[config.mk]
export PLATFORM = asap7
export DESIGN_NAME = alu_ctrl_seq
export DESIGN_NICKNAME = d
export VERILOG_FILES = /design/src/rtl/alu_ctrl_pkg.sv /design/src/rtl/alu_ctrl_decode.sv /design/src/rtl/alu_ctrl_seq.sv
export SDC_FILE = /design/constraint.sdc
export NUM_CORES = 1
export LEC_CHECK = 0
export ABC_CLOCK_PERIOD_IN_PS = 350
export BUFFER_PORTS_ARGS = -buffer_cell BUFx4_ASAP7_75t_R
export CAP_MARGIN = 10
export CORE_MARGIN = 1.5
export CORE_UTILIZATION = 30
export CORNER = WC
export DETAILED_ROUTE_END_ITERATION = 10
export PLACE_DENSITY_LB_ADDON = 0.15
export RECOVER_POWER = 25
export SLEW_MARGIN = 0
export SYNTH_ARGS = -nofsm -noshare
export SYNTH_HDL_FRONTEND = slang
export SYNTH_SLANG_ARGS = --single-unit
[constraint.sdc]
# times in ps, capacitances in fF
create_clock -name Clock -period 350 [get_ports Clock]
set_input_delay 35 -clock Clock [delete_from_list [all_inputs] [get_ports Clock]]
set_output_delay 35 -clock Clock [all_outputs]
set_load 5 [all_outputs]
[src/rtl/alu_ctrl_pkg.sv]
// alu_ctrl_pkg: shared state encoding, opcode constants and decode LUT for the ALU control sequencer.
// ALU_CTRL_MULTICYCLE_EN enables the iterating shift opcodes identified by is_multi().
package alu_ctrl_pkg;

    typedef enum logic [1:0] {IDLE, EXEC, ITER} alu_state_t;

    localparam logic [3:0] OP_NOP   = 4'h0;
    localparam logic [3:0] OP_SHL_N = 4'hE;
    localparam logic [3:0] OP_SHR_N = 4'hF;

    // Control word layout at the default width: {CS[1:0], LHS[1:0], RHS[3:0]}
    localparam logic [7:0] ALU_CTRL_LUT [16] = '{
        8'h00, 8'h09, 8'h4A, 8'h05, 8'h06, 8'h07, 8'h08, 8'h0B,
        8'h0C, 8'h0D, 8'h1A, 8'h2B, 8'h3C, 8'h4D, 8'h83, 8'hC3
    };

    function automatic logic is_multi(input logic [3:0] op);
        return op == OP_SHL_N || op == OP_SHR_N;
    endfunction

endpackage

[src/rtl/alu_ctrl_decode.sv]
// alu_ctrl_decode: combinational opcode decode into control word, active and multi-cycle flags.
// Multi-cycle flag is only raised when ALU_CTRL_MULTICYCLE_EN is defined.
module alu_ctrl_decode
    import alu_ctrl_pkg::*;
#(
    parameter int OP_W   = 4,
    parameter int CTRL_W = 8
) (
    input  logic [OP_W-1:0]   op,
    output logic [CTRL_W-1:0] ctrl,
    output logic              active,
    output logic              multi
);

    logic [3:0] idx;
    logic       in_lut;

    // Opcodes beyond the 16-entry table decode to an all-zero word
    assign idx    = 4'(op);
    assign in_lut = (op >> 4) == '0;
    assign ctrl   = in_lut ? CTRL_W'(ALU_CTRL_LUT[idx]) : '0;
    assign active = op != OP_W'(OP_NOP);
`ifdef ALU_CTRL_MULTICYCLE_EN
    assign multi  = in_lut && is_multi(idx);
`else
    assign multi  = 1'b0;
`endif

endmodule

[src/rtl/alu_ctrl_seq.sv]
// alu_ctrl_seq: registered ALU control sequencer with valid/ready intake, clock-enable and stall.
// ALU_CTRL_MULTICYCLE_EN builds the ITER state and iteration counter for shift-by-N opcodes.
module alu_ctrl_seq
    import alu_ctrl_pkg::*;
#(
    parameter int OP_W     = 4,
    parameter int CTRL_W   = 8,
    parameter int MAX_ITER = 8,
    parameter int CNT_W    = $clog2(MAX_ITER + 1)
) (
    input  logic              Clock,
    input  logic              Reset_n,
    input  logic              OpValid,
    output logic              OpReady,
    input  logic [OP_W-1:0]   OpCode,
    input  logic [CNT_W-1:0]  OpCount,
    input  logic              Stall,
    output logic [CTRL_W-1:0] AluCtrl,
    output logic              AluActive,
    output logic              AluEnable,
    output logic              Done
);

    alu_state_t        state;
    logic [CTRL_W-1:0] dec_ctrl;
    logic              dec_active;
    logic              dec_multi;
    logic              accept;
    logic              last;

    alu_ctrl_decode #(.OP_W(OP_W), .CTRL_W(CTRL_W)) u_decode (
        .op     (OpCode),
        .ctrl   (dec_ctrl),
        .active (dec_active),
        .multi  (dec_multi)
    );

`ifdef ALU_CTRL_MULTICYCLE_EN
    logic [CNT_W-1:0] rem;
    logic [CNT_W-1:0] load_cnt;

    assign load_cnt = (OpCount == '0) ? CNT_W'(1) :
                      (OpCount > CNT_W'(MAX_ITER)) ? CNT_W'(MAX_ITER) : OpCount;
    assign last     = state != ITER || rem == CNT_W'(1);

    always_ff @(posedge Clock) begin
        if (!Reset_n)
            rem <= '0;
        else if (!Stall)
            rem <= accept ? load_cnt : rem - CNT_W'(1);
    end
`else
    logic count_unused;

    assign count_unused = ^OpCount;
    assign last         = 1'b1;
`endif

    assign OpReady   = !Stall && last;
    assign accept    = OpValid && OpReady;
    assign AluActive = state != IDLE;
    // Reset gating keeps an aborted op from showing an enable or Done in its last cycle
    assign AluEnable = AluActive && !Stall && Reset_n;
    assign Done      = AluEnable && last;

    always_ff @(posedge Clock) begin
        if (!Reset_n) begin
            state   <= IDLE;
            AluCtrl <= '0;
        end else if (accept) begin
            AluCtrl <= dec_ctrl;
            state   <= !dec_active ? IDLE : dec_multi ? ITER : EXEC;
        end else if (!Stall && last) begin
            state   <= IDLE;
        end
    end

endmodule

==> results of run 1 <==
-- placed cells by master, fill, tap and decap left out --
cell / count
OR4x1: 2
AO22x1: 1
NOR2x1: 3
DFFHQNx1: 9
XOR2x2: 1
BUFx4: 19
NAND2x1: 2
INVx2: 1
AND3x1: 7
AO32x1: 2
AO21x1: 2
BUFx2: 4
INVx1: 13
OR3x1: 5
OA211x2: 7
OA21x2: 1
AND4x1: 1
AND2x2: 4
-- registers in the layout (all words and copies together) (netlist names) --
| register | flops |
|---|---|
| AluCtrl | 8 |
| state | 1 |
-- logic make-up (layout without fill, tap and decap cells) --
logic type / count (synthesis) / after routing / synth area share, %
xor+xnor: 1 / 1 / 1.99
simple gates: 24 / 24 / 26.6
flops: 9 / 9 / 32.5
buf+inv: 26 / 37 / 20.8
compound gates: 13 / 13 / 18.1
-- worst max-delay path, cell delays in order, from the launching register on --
cell and delay (ps):
DFFHQNx1 76, INVx1 25, AND3x1 44, BUFx4 46
-- worst paths after layout --
path,from,to,slack [ps],cells past startpoint
worst min register to register,AluCtrl[3],AluCtrl[3],100,2
worst max-delay path,state[0],Done,66,3
worst max register to register,state[0],state[0],169,3
worst min-delay path,Reset_n,AluCtrl[4],29,2
-- metal layers --
| metal | part of all wire, % | wire [µm] |
|---|---|---|
| M7 | 0 | 0 |
| M4 | 9.1 | 14 |
| M2 | 43 | 66 |
| M6 | 0 | 0 |
| M5 | 7.8 | 12 |
| M3 | 40 | 61 |
-- power by group --
group | total [mW] | internal [mW] | leakage, nW | switching, mW
logic | 0.0158 | 0.00749 | 106 | 0.00821
clock network | 0.0173 | 0.00898 | 3.77 | 0.00828
registers | 0.0259 | 0.0256 | 24.2 | 0.000327
-- cell type report --
cell class	count	area, µm²
Multi-Input combinational cell	38	3.76
Sequential cell	9	2.62
Fill cell	156	14.6
Timing Repair Buffer	19	1.94
Clock buffer	4	0.292
Inverter	14	0.627
Tap cell	36	1.05
==> results.md, run 1 <==
- Status: complete, no violations
- RePlAce Congestion: 0.457
- Cell taking the most area after synthesis: DFFHQNx1
- Final HPWL DP: 123 µm
- Placed cells: 116
- CTS tree: built
- Tmin final: 284 ps
- Setup WS post-layout: 66.4 ps
- Clock Sinks: 9
- Port buffer count: 19
- Primary FF master, synth: DFFHQNx1
- Cts hold-fix bufs: 0
- WL per Instance: 1.28 µm
- Starting Density: 32.3%
- Root buf cell: BUFx2
- RSZ-0062 raised after global routing: no
- Die width: 8.18 µm
- Register area share after synthesis: 32.5%
- Vert. Die Dim: 8.18 µm
- NumNets Final: 97
- Crit path kind: flip-flop to output pin
- Overall routed net length: 154 µm
- Overflow after GRT: 0
- Yosys warns: 1
- Finished Cell Area: 10.3 µm²
- DIE AREA: 67.0 µm²
- Setup violations, final: 0
- CTS buffer count: 3
- Startpoint types: flip-flop
- Initial DRC count: 15
- Sum of negative setup slack: 0 ps
- Post-Route Skew: 0 ps
- Final cell count without fillers: 120
- Placed Area: 10.0 µm²
- Pleak: 134 nW
- Antenna diode count: 0
- Max Transition Viols Final: 0
- Vias in the first global route: 572
- Largest net degree at the start of global routing: 13
- Cells after Synth: 73
- Antenna Nets Post-Route: 0
- Arr. time, crit path: 249 ps
- Total GRT Usage: 2.87%
- First-pass DRT Iterations: 2
- # rows: 18
- Share of layout cells above drive strength 1: 44.0%
- Total power: 59.0 µW
- GR Util M2: 6.34%
- Max VDD drop: 0.00229 V
- Slew @ Worst Pin: 83.9 ps
- CP required: 315 ps
- Distinct cells, synth: 19
- Syn nets: 85
- IO Count: 24
- Synth Cell Area: 8.06 µm²
- WHS: 28.6 ps
- H-tree Lvls: 1
- CP Capture Type: output pin
- Total number of vias: 614
- GRT Max-Usage Layer: M2
- Fraction of registers with async set or reset after synthesis: 0%
- Layout Utilization: 41.3%
- First-pass GRT wire length: 245 µm
- Max Fclk: 3530 MHz
- Post-CTS setup buffers: 0
- Worst Hold Class: input port to flip-flop
- Number of gates resized after cts: 0
- M3 usage: 4.35%
- Max cap viols: 0
- Relative slew slack: 73.8%
- M4 Resource Use GR: 1.09%
- Reg clk slew, reported paths: 28 ps
- Top-count cell post-synth: INVx1
- Later-pin clock latency in the skew report: 56 ps
- Worst-path maximum fanout: 3
- Final period util: 81.0%
- Yosys top cell area share: 32.5%
- Layout Area Growth over Synthesis: 27.7%
- Ranking of synthesized cells by area: DFFHQNx1 33%, OA211x2 10%, BUFx2 8.1%, AND3x1 7.6%, INVx1 6.5%
- Clock Path Buffers: 2
- Syn Area/Cell: 0.110 µm²
- Pre-CTS WS: 85.7 ps
- Final hold viol count: 0
- Drt drc: 0
- Core Region: 24.9 µm²
- Pwr dens: 5730 mW/mm²
- Number of vias per cell: 5.12
- Top post-synthesis cells by count: 12 x INVx1, 9 x BUFx2, 9 x DFFHQNx1
- Yosys reg bits: 9
Note: power is estimated with default switching activity, not from simulation.
==> run 2: changes to the inputs <==
--- a/config.mk
+++ b/config.mk
@@ -5,7 +5,7 @@
 export SDC_FILE = /design/constraint.sdc
 export NUM_CORES = 1
 export LEC_CHECK = 0
-export ABC_CLOCK_PERIOD_IN_PS = 350
+export ABC_CLOCK_PERIOD_IN_PS = 240
 export BUFFER_PORTS_ARGS = -buffer_cell BUFx4_ASAP7_75t_R
 export CAP_MARGIN = 10
 export CORE_MARGIN = 1.5
==> constraint.sdc (replaced) <==
# times in ps, capacitances in fF
create_clock -name Clock -period 240 [get_ports Clock]
set_input_delay 24 -clock Clock [delete_from_list [all_inputs] [get_ports Clock]]
set_output_delay 24 -clock Clock [all_outputs]
set_load 5 [all_outputs]
==> results.md, run 2 (synthesis gave the netlist of run 1 again) <==
- Final period util: 104%
- P_sw: 25.1 µW (was 16.8 µW)
- Core Region: 24.9 µm² (unchanged)
- Initial DRC count: 15 (unchanged)
- Cts hold-fix bufs: 0 (unchanged)
- FILL cells: 139 (was 156)
- Max cap viols: 0 (unchanged)
- Largest net degree at the start of global routing: 13 (unchanged)
- # rows: 18 (unchanged)
- Status: finished, violations left (was complete, no violations)
- Worst r2r src: state[0] (unchanged)
- DIE AREA: 67.0 µm² (unchanged)
- Vert. Die Dim: 8.18 µm (unchanged)
- Pwr dens: 7880 mW/mm² (was 5730 mW/mm²)
- Relative slew slack: 73.2% (was 73.8%)
- Final cell count without fillers: 128 (was 120)
- Clk pwr share: 28.3% (was 29.3%)
- Tmin final: 250 ps
- Number of vias per cell: 4.91 (was 5.12)
- Reg clk slew, reported paths: 28 ps (about the same)
- Startpoint types: flip-flop (unchanged)
- Final hold viol count: 0 (unchanged)
- Combinational power share: 28.9% (was 26.8%)
- Antenna Nets Post-Route: 0 (unchanged)
- CTS buffer count: 3 (unchanged)
- Crit path kind: flip-flop to output pin (unchanged)
- CP Capture Type: output pin (unchanged)
- RR Endpoint: state[0] (unchanged)
- Antenna diode count: 0 (unchanged)
- Worst Hold Class: input port to flip-flop (unchanged)
- RSZ-0062 raised after global routing: yes (was no)
- Most common cell after layout, fill and taps aside: BUFx4 (unchanged)
- Port buffer count: 19 (unchanged)
- Root buf cell: BUFx2 (unchanged)
- Drt drc: 0 (unchanged)
- Total GRT Usage: 3.00% (was 2.87%)
- Placed cells: 123 (was 116)
- Placed Area: 10.8 µm² (was 10.0 µm²)
- Sw Share: 28.4% (was 28.5%)
- Flop pwr share: 42.8% (was 44.0%)
- Share of layout cells above drive strength 1: 53.3% (was 44.0%)
- Final HPWL DP: 127 µm (was 123 µm)
- Total number of vias: 629 (was 614)
- Slew @ Worst Pin: 85.7 ps (was 83.9 ps)
- First-pass DRT Iterations: 4 (was 2)
- Sum of negative setup slack: -19.6 ps (was 0 ps)
- First-pass GRT wire length: 257 µm (was 245 µm)
- H-tree Lvls: 1 (unchanged)
- Max Transition Viols Final: 0 (unchanged)
- Pleak: 156 nW (was 134 nW)
- Clock Path Buffers: 2 (unchanged)
- Max VDD drop: 0.00281 V (was 0.00229 V)
- Vias in the first global route: 621 (was 572)
- Total power: 88.6 µW (was 59.0 µW)
- RePlAce Congestion: 0.462 (was 0.457)
- Top reg by flops: AluCtrl (unchanged)
- Max Fclk: 4010 MHz
- Worst r2r path cells: 4 (was 3)
- Setup violations, final: 3 (was 0)
- Worst-path maximum fanout: 2 (was 3)
- WL per Instance: 1.20 µm (was 1.28 µm)
- Starting Density: 32.3% (unchanged)
- Top Registers: AluCtrl x8, state x1 (unchanged)
- Finished Cell Area: 11.2 µm² (was 10.3 µm²)
- Crit path from: state[0] (unchanged)
- Failing checks: setup timing
- P_int: 63.3 µW (was 42.1 µW)
- R2R Setup Slk: 31 ps (was 169 ps)
- Commonest non-fill, non-tap cells in the layout: 16 x BUFx4, 11 x BUFx2, 10 x INVx1, 9 x DFFHQNx1, 7 x OA211x2 (was 19 x BUFx4, 13 x INVx1, 9 x DFFHQNx1, 7 x AND3x1, 7 x OA211x2)
- Overflow after GRT: 0 (unchanged)
- CP required: 216 ps (was 315 ps)
- Setup WS post-layout: -9.67 ps (was 66.4 ps)
- Layout Area Growth over Synthesis: 39.4% (was 27.7%)
- IO Count: 24 (unchanged)
- Critical Path End: AluEnable (was Done)
- Clock Sinks: 9 (unchanged)
- Arr. time, crit path: 226 ps (was 249 ps)
- Die width: 8.18 µm (unchanged)
- NumNets Final: 105 (was 97)
- CTS tree: built (unchanged)
- Post-Route Skew: 0 ps (unchanged)
- Max FFs per register: 8 (unchanged)
- Later-pin clock latency in the skew report: 56 ps (about the same)
- Overall routed net length: 154 µm (unchanged)
-- run 2: changes by cell type in the layout (fill, tap and decap cells not counted) --
cell and change:
BUFx6f +4, BUFx2 +7, AND3x1 -1, INVx1 -3, AND3x4 +1, INVx2 +3
BUFx4 -3
-- run 2: repair_timing --
| item | 4_1_cts | 5_1_grt |
|---|---|---|
| setup buffers | 1 | 0 |
| endpoints found under the setup margin | 2 | 3 |
| resized for setup | 6 | 0 |
-- run 2: how the worst min path moves through the flow --
stage | from | endpoint | slack [ps] | depth (start not counted)
after floorplan | Stall | state[0] | 63 | 2
after global placement | Reset_n | AluCtrl[4] | 84 | 2
after detailed placement | Reset_n | AluCtrl[4] | 84 | 2
after CTS | Reset_n | AluCtrl[4] | 20 | 2
after global routing | Reset_n | AluCtrl[4] | 18 | 2
final | Reset_n | AluCtrl[4] | 19 | 2
-- run 2: through the flow --
step           util (%)  hold slack [ps]  setup slack [ps]
4_1_cts            45.1             19.5             -13.8
3_3_place_gp       43.2             83.8             -5.98
5_1_grt            45.1             18.0             -17.5
3_5_place_dp       43.2             84.4             -6.16
6_report           45.1             19.3             -9.67
2_1_floorplan         -             63.2             -9.01
-- run 2: per-layer routing --
metal  wire length [µm]  track usage, %  vias up  part of all wire (%)
M7                    0               0        -                     0
M1                    -               -      273                     -
M4                   11            1.09       16                   7.1
M3                   66            5.37       30                    43
M2                   61            5.68      310                    40
M5                   14            2.77        0                   9.1
M6                    0               0        0                     0
-- run 2: cell type report --
class                      instances  area (µm²)  share of cell area (%)
inverter                          14       0.671                    5.97
multi-input combinational         38        3.88                    34.5
timing repair buffer              27        2.73                    24.3
sequential                         9        2.62                    23.3
clock buffer                       4       0.292                    2.59
tap                               36        1.05                    9.34
-- run 2: power by group through the flow --
stage	sequential (mW)	clock, mW	combinational [mW]
global route	0.0379	0.0268	0.0268
finish	0.0379	0.0250	0.0256
detailed placement	0.0391	0	0.0254
global placement	0.0391	0	0.0253
CTS	0.0379	0.0254	0.0260
floorplan	0.0391	0	0.0192
-- run 2: critical path: stages (launching register included) --
cell and delay [ps]:
DFFHQNx1 82, INVx2 18, AND3x4 40, BUFx6f 29
==> run 3: changes to the inputs <==
--- a/config.mk
+++ b/config.mk
@@ -9,7 +9,7 @@
 export BUFFER_PORTS_ARGS = -buffer_cell BUFx4_ASAP7_75t_R
 export CAP_MARGIN = 10
 export CORE_MARGIN = 1.5
-export CORE_UTILIZATION = 30
+export CORE_UTILIZATION = 40
 export CORNER = WC
 export DETAILED_ROUTE_END_ITERATION = 10
 export PLACE_DENSITY_LB_ADDON = 0.15
==> results.md, run 3 (synthesis gave the netlist of run 1 again) <==
- Status: finished, violations left (unchanged)
- Failing checks: setup timing (unchanged)
- IO Count: 24 (unchanged)
- CTS buffer count: 3 (unchanged)
- RePlAce Congestion: 0.478 (was 0.462)
- Overflow after GRT: 0 (unchanged)
- Final HPWL DP: 124 µm (was 127 µm)
- Crit path kind: flip-flop to output pin (unchanged)
- # rows: 16 (was 18)
- WL per Instance: 1.23 µm (was 1.20 µm)
- WHS: 18.9 ps (was 19.3 ps)
- First-pass GRT wire length: 262 µm (was 257 µm)
- Number of vias per cell: 5.09 (was 4.91)
- Setup violations, final: 3 (unchanged)
- Worst-path maximum fanout: 2 (unchanged)
- Final cell count without fillers: 124 (was 128)
- Tmin final: 253 ps (was 250 ps)
- Pleak: 154 nW (was 156 nW)
- Clock Path Buffers: 2 (unchanged)
- Max Fclk: 3950 MHz (was 4010 MHz)
- Top reg by flops: AluCtrl (unchanged)
- Vert. Die Dim: 7.49 µm (was 8.18 µm)
- Initial DRC count: 10 (was 15)
- Later-pin clock latency in the skew report: 56 ps (about the same)
- Placed cells: 119 (was 123)
- Final period util: 106% (was 104%)
- Finished Cell Area: 11.1 µm² (was 11.2 µm²)
- Slew @ Worst Pin: 85.2 ps (was 85.7 ps)
- Pre-CTS WS: -6.31 ps (was -6.16 ps)
- Die width: 7.49 µm (was 8.18 µm)
- Core Region: 19.1 µm² (was 24.9 µm²)
- M2 WL: 60 µm (was 61 µm)
- H-tree Lvls: 1 (unchanged)
- Commonest non-fill, non-tap cells in the layout: 16 x BUFx4, 11 x BUFx2, 10 x INVx1, 9 x DFFHQNx1, 7 x OA211x2 (unchanged)
- Drt drc: 0 (unchanged)
- Max FFs per register: 8 (unchanged)
- Layout Utilization: 57.9% (was 45.1%)
- Max Transition Viols Final: 0 (unchanged)
- M3 wire length: 72 µm (was 66 µm)
- CP Capture Type: output pin (unchanged)
- Worst Hold Path Cells: 2 (unchanged)
- Arr. time, crit path: 229 ps (was 226 ps)
- Port buffer count: 19 (unchanged)
- RSZ-0062 raised after global routing: yes (unchanged)
- Post-Route Skew: 0 ps (unchanged)
- Total power: 88.6 µW (about the same)
- Total number of vias: 631 (was 629)
- Vias in the first global route: 653 (was 621)
- Setup WS post-layout: -13.4 ps (was -9.67 ps)
- Reg clk slew, reported paths: 29 ps (was 28 ps)
- Most common cell after layout, fill and taps aside: BUFx4 (unchanged)
- Final hold viol count: 0 (unchanged)
- Cts hold-fix bufs: 0 (unchanged)
- Layout Area Growth over Synthesis: 37.2% (was 39.4%)
- Top Registers: AluCtrl x8, state x1 (unchanged)
- Max VDD drop: 0.00257 V (was 0.00281 V)
- DIE AREA: 56.1 µm² (was 67.0 µm²)
- Placed Area: 10.6 µm² (was 10.8 µm²)
- NumNets Final: 105 (unchanged)
- Antenna Nets Post-Route: 0 (unchanged)
- Worst r2r path cells: 4 (unchanged)
- Root buf cell: BUFx2 (unchanged)
- Overall routed net length: 153 µm (was 154 µm)
- Relative slew slack: 73.4% (was 73.2%)
- Startpoint types: flip-flop (unchanged)
- Pwr dens: 8010 mW/mm² (was 7880 mW/mm²)
- Max cap viols: 0 (unchanged)
- Starting Density: 42.2% (was 32.3%)
- Worst Hold Class: input port to flip-flop (unchanged)
- CP required: 216 ps (about the same)
- CTS tree: built (unchanged)
- Total GRT Usage: 3.54% (was 3.00%)
- Antenna diode count: 0 (unchanged)
- Sum of negative setup slack: -32.0 ps (was -19.6 ps)
- Largest net degree at the start of global routing: 13 (unchanged)
- Share of layout cells above drive strength 1: 53.3% (unchanged)
- Clock Sinks: 9 (unchanged)
- First-pass DRT Iterations: 3 (was 4)
- DR WL M4: 12 µm (was 11 µm)
==> run 3: what timing repair did <==
item,4_1_cts,5_1_grt
endpoints found under the setup margin,2,3
cloned,0,0
setup buffers,1,0
resized for setup,6,0
==> run 3: routing by layer <==
metal	vias to the layer above	share of wire, %	global-route usage, %
M7	-	0	0
M6	0	0	0
M5	0	4.6	1.84
M4	12	7.8	1.67
M3	28	47	7.01
M2	318	39	6.78
M1	273	-	-
==> run 3: final cells by class <==
type,count,area [µm²]
tap,32,0.933
inverter,14,0.671
timing repair buffer,27,2.67
multi-input combinational,38,3.88
sequential,9,2.62
clock buffer,4,0.292
fill,112,8.06
==> run 3: final timing paths <==
check,end,slack [ps],from
worst min register to register,AluCtrl[5],100,AluCtrl[5]
worst min-delay path,AluCtrl[4],19,Reset_n
worst max-delay path,AluEnable,-13,state[0]
worst max register to register,state[0],26,state[0]
==> run 3: critical path, stage by stage (launching register included) <==
cell and delay [ps]:
DFFHQNx1 83, INVx2 20, AND3x4 41, BUFx6f 29
==> run 3: power by group <==
part           internal (mW)  leakage [nW]  switching (mW)  total [mW]
Clock                 0.0131          3.77          0.0123      0.0254
Combinational         0.0127           126          0.0126      0.0254
Sequential            0.0373          24.2        0.000563      0.0379
